===== src/rtl/cpu_sequencer_if.sv =====
// cpu_sequencer_if: instruction-RAM / decoder side signals of the CPU control sequencer.
// Optional macro CPU_SEQ_IRQ_EN adds the irq / irq_ack pair.
// master = sequencer side, slave = RAM/decoder side.
interface cpu_sequencer_if #(
    parameter int unsigned INSTR_W  = 16,
    parameter int unsigned STATUS_W = 8,
    parameter int unsigned COND_W   = 4,
    parameter int unsigned MAX_EXEC = 4
);
    localparam int unsigned IDX_W = (MAX_EXEC > 1) ? $clog2(MAX_EXEC) : 1;

    logic [INSTR_W-1:0]  instruction;
    logic                mem_ready;
    logic [COND_W-1:0]   cond_field;
    logic [IDX_W-1:0]    exec_cycles;
    logic [STATUS_W-1:0] status_reg;
    logic                stop_req;
    logic                stack_overflow;
    logic                set_jump;
    logic                resume;
    logic [INSTR_W-1:0]  ir;
    logic                state_fetch;
    logic                state_exec;
    logic [IDX_W-1:0]    exec_idx;
    logic                cond_pass;
    logic                last_exec;
    logic                jump;
    logic                halted;
`ifdef CPU_SEQ_IRQ_EN
    logic                irq;
    logic                irq_ack;

    modport master (
        input  instruction, mem_ready, cond_field, exec_cycles, status_reg,
               stop_req, stack_overflow, set_jump, resume, irq,
        output ir, state_fetch, state_exec, exec_idx, cond_pass, last_exec,
               jump, halted, irq_ack
    );
    modport slave (
        output instruction, mem_ready, cond_field, exec_cycles, status_reg,
               stop_req, stack_overflow, set_jump, resume, irq,
        input  ir, state_fetch, state_exec, exec_idx, cond_pass, last_exec,
               jump, halted, irq_ack
    );
`else
    modport master (
        input  instruction, mem_ready, cond_field, exec_cycles, status_reg,
               stop_req, stack_overflow, set_jump, resume,
        output ir, state_fetch, state_exec, exec_idx, cond_pass, last_exec,
               jump, halted
    );
    modport slave (
        output instruction, mem_ready, cond_field, exec_cycles, status_reg,
               stop_req, stack_overflow, set_jump, resume,
        input  ir, state_fetch, state_exec, exec_idx, cond_pass, last_exec,
               jump, halted
    );
`endif
endinterface


===== src/rtl/cpu_sequencer.sv =====
// cpu_sequencer: fetch/execute control FSM sitting between instruction RAM and the decoder.
// Latches IR, evaluates the condition field once per instruction, counts execute cycles,
// handles memory wait states, halt/resume and the pending-jump flag.
// Optional macro CPU_SEQ_IRQ_EN adds a one-cycle IRQ state between instructions.
module cpu_sequencer #(
    parameter int unsigned INSTR_W     = 16,
    parameter int unsigned STATUS_W    = 8,
    parameter int unsigned COND_W      = 4,
    parameter int unsigned ALWAYS_CODE = 6,
    parameter int unsigned MAX_EXEC    = 4
) (
    input  logic            clk,
    input  logic            rst_n,
    cpu_sequencer_if.master bus
);
    localparam int unsigned     IDX_W   = (MAX_EXEC > 1) ? $clog2(MAX_EXEC) : 1;
    localparam logic [IDX_W-1:0] MAX_IDX = IDX_W'(MAX_EXEC - 1);

`ifdef CPU_SEQ_IRQ_EN
    typedef enum logic [1:0] {S_FETCH = 2'd0, S_EXEC = 2'd1, S_HALT = 2'd2, S_IRQ = 2'd3} state_t;
`else
    typedef enum logic [1:0] {S_FETCH = 2'd0, S_EXEC = 2'd1, S_HALT = 2'd2} state_t;
`endif

    state_t             state_q, state_d;
    logic [INSTR_W-1:0] ir_q, ir_d;
    logic [IDX_W-1:0]   count_q, count_d;
    logic [IDX_W-1:0]   idx_q, idx_d;
    logic               cond_q, cond_d;
    logic               jump_q, jump_d;

    logic [COND_W-2:0]  sel;
    logic               inv;
    logic               sel_valid;
    logic               sel_bit;
    logic               cond_eval;
    logic               halt_cond;
    logic               at_last;

    assign sel       = bus.cond_field[COND_W-2:0];
    assign inv       = bus.cond_field[COND_W-1];
    assign halt_cond = bus.stop_req | (bus.stack_overflow & cond_q);
    assign at_last   = (idx_q == count_q);

    // Condition evaluation: always-code and out-of-range selects both read as true.
    always_comb begin
        sel_valid = 1'b0;
        sel_bit   = 1'b0;
        for (int unsigned i = 0; i < STATUS_W; i++) begin
            if (32'(sel) == i) begin
                sel_valid = 1'b1;
                sel_bit   = bus.status_reg[i] ^ inv;
            end
        end
        cond_eval = 1'b1;
        if (32'(sel) != ALWAYS_CODE && sel_valid) begin
            cond_eval = sel_bit;
        end
    end

    // Next-state logic; halt is checked before wait states and completion.
    always_comb begin
        state_d = state_q;
        ir_d    = ir_q;
        count_d = count_q;
        idx_d   = idx_q;
        cond_d  = cond_q;
        jump_d  = jump_q;
        case (state_q)
            S_FETCH: begin
                if (bus.set_jump) begin
                    jump_d = 1'b1;
                end
                if (bus.mem_ready) begin
                    ir_d    = bus.instruction;
                    count_d = (bus.exec_cycles > MAX_IDX) ? MAX_IDX : bus.exec_cycles;
                    cond_d  = cond_eval;
                    idx_d   = '0;
                    jump_d  = bus.set_jump;
                    state_d = S_EXEC;
                end
            end
            S_EXEC: begin
                if (bus.set_jump) begin
                    jump_d = 1'b1;
                end
                if (halt_cond) begin
                    state_d = S_HALT;
                end else if (bus.mem_ready) begin
                    if (at_last) begin
`ifdef CPU_SEQ_IRQ_EN
                        state_d = (bus.irq && bus.status_reg[STATUS_W-1]) ? S_IRQ : S_FETCH;
`else
                        state_d = S_FETCH;
`endif
                    end else begin
                        idx_d = idx_q + IDX_W'(1);
                    end
                end
            end
            S_HALT: begin
                if (bus.resume) begin
                    state_d = S_FETCH;
                    idx_d   = '0;
                end
            end
`ifdef CPU_SEQ_IRQ_EN
            S_IRQ: begin
                jump_d  = 1'b1;
                state_d = S_FETCH;
            end
`endif
            default: state_d = S_FETCH;
        endcase
    end

    // Sequencer state registers.
    always_ff @(posedge clk or negedge rst_n) begin
        if (!rst_n) begin
            state_q <= S_FETCH;
            ir_q    <= '0;
            count_q <= '0;
            idx_q   <= '0;
            cond_q  <= 1'b0;
            jump_q  <= 1'b0;
        end else begin
            state_q <= state_d;
            ir_q    <= ir_d;
            count_q <= count_d;
            idx_q   <= idx_d;
            cond_q  <= cond_d;
            jump_q  <= jump_d;
        end
    end

    assign bus.ir          = ir_q;
    assign bus.state_fetch = (state_q == S_FETCH);
    assign bus.state_exec  = (state_q == S_EXEC);
    assign bus.exec_idx    = idx_q;
    assign bus.cond_pass   = cond_q;
    assign bus.last_exec   = (state_q == S_EXEC) & bus.mem_ready & at_last;
    assign bus.jump        = jump_q;
    assign bus.halted      = (state_q == S_HALT);
`ifdef CPU_SEQ_IRQ_EN
    assign bus.irq_ack     = (state_q == S_IRQ);
`endif
endmodule

===== src/flat_wrapper.sv =====
// flat-port wrapper written by rule: the top's interface ports become plain ports
module cpu_sequencer_flat 
#(
    parameter int unsigned INSTR_W     = 16,
    parameter int unsigned STATUS_W    = 8,
    parameter int unsigned COND_W      = 4,
    parameter int unsigned ALWAYS_CODE = 6,
    parameter int unsigned MAX_EXEC    = 4
)
  (clk, rst_n, bus_instruction, bus_mem_ready, bus_cond_field, bus_exec_cycles, bus_status_reg, bus_stop_req, bus_stack_overflow, bus_set_jump, bus_resume, bus_ir, bus_state_fetch, bus_state_exec, bus_exec_idx, bus_cond_pass, bus_last_exec, bus_jump, bus_halted);
  cpu_sequencer_if #(.INSTR_W(INSTR_W), .STATUS_W(STATUS_W), .COND_W(COND_W), .MAX_EXEC(MAX_EXEC)) bus_i ();
  input  logic clk;
  input  logic rst_n;
  input wire logic [$bits(bus_i.instruction)-1:0] bus_instruction;
  input wire logic [$bits(bus_i.mem_ready)-1:0] bus_mem_ready;
  input wire logic [$bits(bus_i.cond_field)-1:0] bus_cond_field;
  input wire logic [$bits(bus_i.exec_cycles)-1:0] bus_exec_cycles;
  input wire logic [$bits(bus_i.status_reg)-1:0] bus_status_reg;
  input wire logic [$bits(bus_i.stop_req)-1:0] bus_stop_req;
  input wire logic [$bits(bus_i.stack_overflow)-1:0] bus_stack_overflow;
  input wire logic [$bits(bus_i.set_jump)-1:0] bus_set_jump;
  input wire logic [$bits(bus_i.resume)-1:0] bus_resume;
  output wire logic [$bits(bus_i.ir)-1:0] bus_ir;
  output wire logic [$bits(bus_i.state_fetch)-1:0] bus_state_fetch;
  output wire logic [$bits(bus_i.state_exec)-1:0] bus_state_exec;
  output wire logic [$bits(bus_i.exec_idx)-1:0] bus_exec_idx;
  output wire logic [$bits(bus_i.cond_pass)-1:0] bus_cond_pass;
  output wire logic [$bits(bus_i.last_exec)-1:0] bus_last_exec;
  output wire logic [$bits(bus_i.jump)-1:0] bus_jump;
  output wire logic [$bits(bus_i.halted)-1:0] bus_halted;
  assign bus_i.instruction = bus_instruction;
  assign bus_i.mem_ready = bus_mem_ready;
  assign bus_i.cond_field = bus_cond_field;
  assign bus_i.exec_cycles = bus_exec_cycles;
  assign bus_i.status_reg = bus_status_reg;
  assign bus_i.stop_req = bus_stop_req;
  assign bus_i.stack_overflow = bus_stack_overflow;
  assign bus_i.set_jump = bus_set_jump;
  assign bus_i.resume = bus_resume;
  assign bus_ir = bus_i.ir;
  assign bus_state_fetch = bus_i.state_fetch;
  assign bus_state_exec = bus_i.state_exec;
  assign bus_exec_idx = bus_i.exec_idx;
  assign bus_cond_pass = bus_i.cond_pass;
  assign bus_last_exec = bus_i.last_exec;
  assign bus_jump = bus_i.jump;
  assign bus_halted = bus_i.halted;
  cpu_sequencer #(.INSTR_W(INSTR_W), .STATUS_W(STATUS_W), .COND_W(COND_W), .ALWAYS_CODE(ALWAYS_CODE), .MAX_EXEC(MAX_EXEC)) u_core (.clk(clk), .rst_n(rst_n), .bus(bus_i));
endmodule

===== config.mk =====
export PLATFORM = ihp-sg13g2
export DESIGN_NAME = cpu_sequencer_flat
export DESIGN_NICKNAME = d
export VERILOG_FILES = /design/src/rtl/cpu_sequencer_if.sv /design/src/rtl/cpu_sequencer.sv /design/src/flat_wrapper.sv
export SDC_FILE = /design/constraint.sdc
export NUM_CORES = 1
export LEC_CHECK = 0
export ABC_AREA = 1
export BUFFER_PORTS_ARGS = -buffer_cell sg13g2_buf_4
export CAP_MARGIN = 20
export CORE_MARGIN = 24
export CORE_UTILIZATION = 47
export CTS_CLUSTER_SIZE = 6
export DETAILED_ROUTE_END_ITERATION = 10
export GPL_TIMING_DRIVEN = 0
export HOLD_SLACK_MARGIN = 0.05
export PLACE_DENSITY_LB_ADDON = 0.12
export SLEW_MARGIN = 10
export SYNTH_ARGS = -nofsm -noshare
export SYNTH_HDL_FRONTEND = slang
export SYNTH_SLANG_ARGS = --single-unit

===== constraint.sdc =====
create_clock -name clk -period 1.2 [get_ports clk]
set_clock_uncertainty 0.1 [all_clocks]
set_input_delay 0.06 -clock clk [delete_from_list [all_inputs] [get_ports clk]]
set_output_delay 0.06 -clock clk [all_outputs]
set_load 0.01 [all_outputs]

==> reports/qor.yml, run 1 <==
outcome: "finished, final reports clean"
pre_cts_ws_ps: 62.5
synth.top_cells.by_area: "dfrbpq_1 56%, mux2_1 16%, nand2_1 6.6%"
port_buffers: 59
path_buf_inv: 3
drt_iter0_drc: 90
critPathTopFamily: "buffers and inverters"
num_vias: 1123
yosys-top-cells-count: "24 x dfrbpq_1, 19 x nand2_1, 18 x mux2_1"
cp_common_cell: "dlygate4sd3_1"
slew_headroom: 0.908
yosysMostFrequentCell: "dfrbpq_1"
critPathRequiredTime_ps: 1180
vdd_ir_drop_max_v: 0.00707
ys_seq_area_frac: 0.563
cp_slowest_cell: "dlygate4sd3_1"
post-route-period-util: 0.953
worst_pin_slew_ps: 230
root_buffer: "buf_2"
cts.sinks: 24
netlist.area_leader.share: 0.563
route.detailed.drc: 0
die_w_um: 115
grt_use_metal2: 0.174
track_usage: 0.0633
finalNetCount: 242
grt_overflow: 0
drv_cap: 0
finalCriticalPeriod_ps: 1140
final_util: 0.861
grt_pass1_wl_um: 8710
hold_path_class: "input port to async pin"
final_max_slew_viol_count: 0
post-place-cells: 173
clk_latency_ps: 200
hold-worst-slack_ps: 123
setup_violations: 0
wl_per_cell_um: 28.6
setup_tns_ps: 0
setup_ws_ps: 56.2
htree_levels: 2
p_total_mw: 3.45
fp.coreArea_sq_um: 4010
use_metal4: 0
criticalPathCategory: "input port to flop"
syn_area_sq_um: 2090
stdcell_area_sq_um: 3450
finalNonFillerCells: 203
drt-vias-per-instance: 5.53
place_area_sq_um: 2990
syn_to_final_growth_pct: 65.2
max_clock_freq_mhz: 874
leakage_nw: 77.2
cts.path.max_buffers: 2
wl_um: 5810
cts_tree: "built"
io_pins: 61
worstPathCellList: "dlygate4sd3_1 -> buf_4 -> a21oi_2 -> dlygate4sd3_1 -> nand2_1 -> o21ai_1"
syn_inst: 108
cellPowerDensity_nw_per_um2: 1000
rows: 16
rsz0062_at_grt: "no"
antenna-diode-count: 0
gp_congestion: 0.512
path_clk_slew_ps: 70
syn_area_per_cell_sq_um: 19.3
synthesis.nets: 145
reg2reg_slack_ps: 70
antenna_found_initial: 0
critical-path-max-stage-delay_ps: 410
ant_nets: 0
synth_top_cell_by_area: "dfrbpq_1"
initial_core_util: 0.521
grt_max_degree: 9
critPathMaxFanout: 2
grt_util_metal3: 0.0898
hold_viol: 0
synthDistinctLibCells: 18
drv_fanout: 0
critPathCaptureType: "flop"
die_y_um: 115
die_area_sq_um: 13100
hpwl_um: 4190
tap_cells: 0
grt-busiest-layer: "Metal2"
grt_pass1_vias: 1173
ys_ff_latch: 24
cp.arrival_ps: 1120
cts_made_buffers: 5
yosys_warnings: 1
critPathLaunchType: "input port"
drtPass1Iterations: 4
drive_gt1_frac: 0.369
fill_cells: 113
synthFlopType: "dfrbpq_1"
## placed cells by master (no fill, tap or decap)
master and instances:
a21oi_2 1, mux2_1 18, inv_1 8, nand3_1 7
buf_8 2, buf_1 4, nor2b_1 2, dlygate4sd3_1 25
nand4_1 1, nand2_2 3, xnor2_1 3, nor2_1 7
nand2_1 19, nor3_1 1, o21ai_1 3, nand3b_1 1
buf_2 7, nand2b_1 2, buf_4 59, dfrbpq_1 24
nor2_2 3, a21oi_1 3
## kinds of logic after synthesis
kind of cell              Yosys count  synth area share
buffers and inverters              10            0.0434
DFF                                24             0.563
muxes                              18             0.156
xor gates and xnor gates            3            0.0209
and+or+nand+nor                    46             0.183
AOI/OAI and AO/OA                   7            0.0330
## state kept, by name, indices dropped and copies added (netlist names)
register / count
u_core.state_q: 2
u_core.bus.jump: 1
u_core.bus.ir: 16
u_core.bus.cond_pass: 1
u_core.count_q: 2
u_core.bus.exec_idx: 2
## layout make-up
class,count,area (sq um),area share
clock buffer,5,45.4,0.0132
buffer,2,47.2,0.0137
inverter,8,43.5,0.0126
timing repair buffer,90,1310,0.380
multi-input combinational,74,826,0.239
sequential,24,1180,0.341
## routing by layer
metal	routed length (um)	up-vias	part of all wire
Metal5	0	-	0
Metal4	202	0	0.035
Metal3	2360	44	0.41
Metal2	3250	511	0.56
Metal1	-	568	-
## where the power goes
part / internal, mW / switching, mW / total (mW)
Sequential: 1.62 / 0.191 / 1.81
Clock: 0.0835 / 0.159 / 0.242
Combinational: 0.859 / 0.537 / 1.40
Total: 2.56 / 0.887 / 3.45
## path summary, 6_finish.rpt
kind	startpoint	endpoint	depth (start not counted)
max	bus_stop_req	u_core.state_q[0]$_DFFE_PN0P_	6
max in group asynchronous	rst_n	u_core.bus.ir[12]$_DFFE_PN0P_	3
max reg2reg	u_core.state_q[1]$_DFFE_PN0P_	u_core.bus.ir[13]$_DFFE_PN0P_	5
min	rst_n	u_core.bus.ir[5]$_DFFE_PN0P_	2
min reg2reg	u_core.bus.jump$_DFFE_PN0P_	u_core.bus.jump$_DFFE_PN0P_	2
min in group clk	bus_status_reg[2]	u_core.bus.cond_pass$_DFFE_PN0P_	7
## what timing repair did
action | 4_1_cts | 5_1_grt
gates resized for setup | 0 | 3
hold buffers | 25 | 0
endpoints found under the hold margin | 22 | 0
setup endpoints to repair | 0 | 15
setup buffers | 0 | 0
Power figures use the tool's default switching activity.
==> inputs of run 2 (changes only) <==
BUFFER_PORTS_ARGS = unset   (was -buffer_cell sg13g2_buf_4)
CORE_AREA = 24 24 87 90   (was unset)
CORE_MARGIN = unset   (was 24)
CORE_UTILIZATION = unset   (was 47)
DIE_AREA = 0 0 111 114   (was unset)
DONT_BUFFER_PORTS = 1   (was unset)
==> run 2 against run 1 <==
  * Design area decreased by 23%
  * Combinational power decreased by 45%
  * Die area decreased by 3.7%
  * Clock power about the same
  * Via count decreased by 22%
  * Final cell count decreased by 28%
  * Routed wire length decreased by 18%
  * Count of clock-buffer cells in the layout unchanged
  * Fmax increased by 1.9%
  * Critical path depth decreased by 1
  * Non-clock buffer count decreased by 56
==> reports/qor.yml, run 2 (synthesis gave the netlist of run 1 again) <==
syn_to_final_growth_pct: 26.9
r2r_end: "u_core.bus.ir[1]$_DFFE_PN0P_"
finalNetCount: 186  # -23%
path_clk_slew_ps: 70  # about the same
die_y_um: 114  # -0.58%
drv_fanout: 0  # unchanged
reg2reg_slack_ps: 80  # about the same
grt_overflow: 0  # unchanged
die_area_sq_um: 12700  # -3.7%
worst_pin_slew_ps: 220  # -9.22 ps
multi_input_area_sq_um: 833  # +0.88%
grt_max_degree: 25  # +16
final_util: 0.697  # -0.164
cts.sinks: 24  # unchanged
cts_tree: "built"
criticalPathCategory: "flop to flop"
port_buffers: 0  # -100%
rsz0062_at_grt: "no"
place_area_sq_um: 2100  # -30%
rows: 16  # unchanged
leakage_nw: 93.7  # +21%
vdd_ir_drop_max_v: 0.00556  # -21%
p_total_mw: 2.93  # -15%
critPathRequiredTime_ps: 1190  # about the same
htree_levels: 2  # unchanged
final_common_cell: "dlygate4sd3_1"
num_vias: 881  # -22%
initial_core_util: 0.549  # +0.0279
holdCritStartpoint: "bus_cond_field[1]"
drtPass1Iterations: 4  # unchanged
antenna_found_initial: 0  # unchanged
drt-vias-per-instance: 5.99  # +8.3%
grt_pass1_vias: 934  # -20%
hold_path_end: "u_core.bus.cond_pass$_DFFE_PN0P_"
largest_reg_flops: 16  # unchanged
setup_tns_ps: 0  # unchanged
critPathCaptureType: "flop"
wl_per_cell_um: 32.2  # +13%
io_pins: 61  # unchanged
wl_um: 4740  # -18%
track_usage: 0.0546  # -0.00864
root_buffer: "buf_2"
cts_setup_buffers: 0  # unchanged
route.detailed.drc: 0  # unchanged
antenna-diode-count: 0  # unchanged
drt_iter0_drc: 49  # -46%
finalCriticalPeriod_ps: 1120  # -20.9 ps
setup_ws_ps: 77.1  # +20.9 ps
reg2reg_from: "u_core.state_q[1]$_DFFE_PN0P_"
cts.path.max_buffers: 2  # unchanged
drv_cap: 0  # unchanged
tap_cells: 0  # unchanged
clk_latency_ps: 210  # about the same
cp.arrival_ps: 1110  # about the same
hold_path_class: "input port to flop"
stdcell_area_sq_um: 2650  # -23%
outcome: "finished, final reports clean"
ant_nets: 0  # unchanged
fill_cells: 170  # +50%
final_max_slew_viol_count: 0  # unchanged
slew_headroom: 0.912  # +0.00368
final_cell_mix: "28 x dlygate4sd3_1, 23 x dfrbpq_1, 19 x nand2_1, 18 x mux2_1, 8 x inv_1"
hold_viol: 0  # unchanged
post-route-period-util: 0.936  # -0.0174
seq_area_sq_um: 1180  # +0.15%
pre_cts_ws_ps: 17.8  # -44.7 ps
die_w_um: 111  # -3.2%
cts_made_buffers: 5  # unchanged
drive_gt1_frac: 0.122  # -0.247
fp.coreArea_sq_um: 3800  # -5.1%
cellPowerDensity_nw_per_um2: 1110  # +11%
reg2reg_depth: 5  # unchanged
max_clock_freq_mhz: 891  # +1.9%
grt_pass1_wl_um: 7030  # -19%
hpwl_um: 3390  # -19%
min_path_cells: 6
setup_violations: 0  # unchanged
critPathMaxFanout: 8  # +6
gp_congestion: 0.562  # +9.9%
critPathLaunchType: "flop"
==> run 2: where the power goes <==
part           switching [mW]  total [mW]  internal [mW]
Combinational           0.311       0.766          0.455
Clock                   0.157       0.240         0.0833
Sequential              0.298        1.92           1.63
==> run 2: layer usage <==
layer,track usage,up-vias,routed length (um)
Metal1,-,457,-
Metal2,0.150,402,2710
Metal3,0.0784,22,1960
Metal4,0,0,74
Metal5,0,-,0
==> run 2: through the flow <==
stage	hold slack, ps	instances
after floorplan	57.0	108
after global placement	67.4	108
after detailed placement	68.1	110
after CTS	61.1	143
after global routing	78.3	147
final	62.5	147
==> run 2: layout make-up <==
cell class,count,share of cell area
flip-flops and latches,24,0.444
multi-input cells,74,0.314
repair buffers,34,0.190
plain buffers,2,0.0178
clock buffers,5,0.0171
inverters,8,0.0164
==> run 2: how the worst max path moves through the flow <==
stage	from	endpoint	slack (ps)	depth (start not counted)
CTS	u_core.state_q[0]$_DFFE_PN0P_	bus_last_exec	30	4
global placement	u_core.state_q[1]$_DFFE_PN0P_	u_core.bus.ir[0]$_DFFE_PN0P_	240	4
finish	u_core.state_q[1]$_DFFE_PN0P_	u_core.bus.ir[1]$_DFFE_PN0P_	80	5
global route	u_core.state_q[0]$_DFFE_PN0P_	u_core.bus.ir[1]$_DFFE_PN0P_	10	5
floorplan	u_core.bus.exec_idx[0]$_DFFE_PN0P_	u_core.bus.exec_idx[0]$_DFFE_PN0P_	330	6
detailed placement	u_core.state_q[1]$_DFFE_PN0P_	u_core.bus.ir[1]$_DFFE_PN0P_	20	5
==> run 2: critical path: stages (launching register included) <==
cell,delay (ps)
dfrbpq_2,240
nor2_2,120
nand2_2,130
buf_8,110
buf_2,130
mux2_1,160
==> run 2: repair_timing <==
| action | 4_1_cts | 5_1_grt |
|---|---|---|
| endpoints found under the hold margin | 48 | 0 |
| hold buffers | 28 | 0 |
| gates resized for setup | 3 | 2 |
| setup endpoints to repair | 10 | 13 |
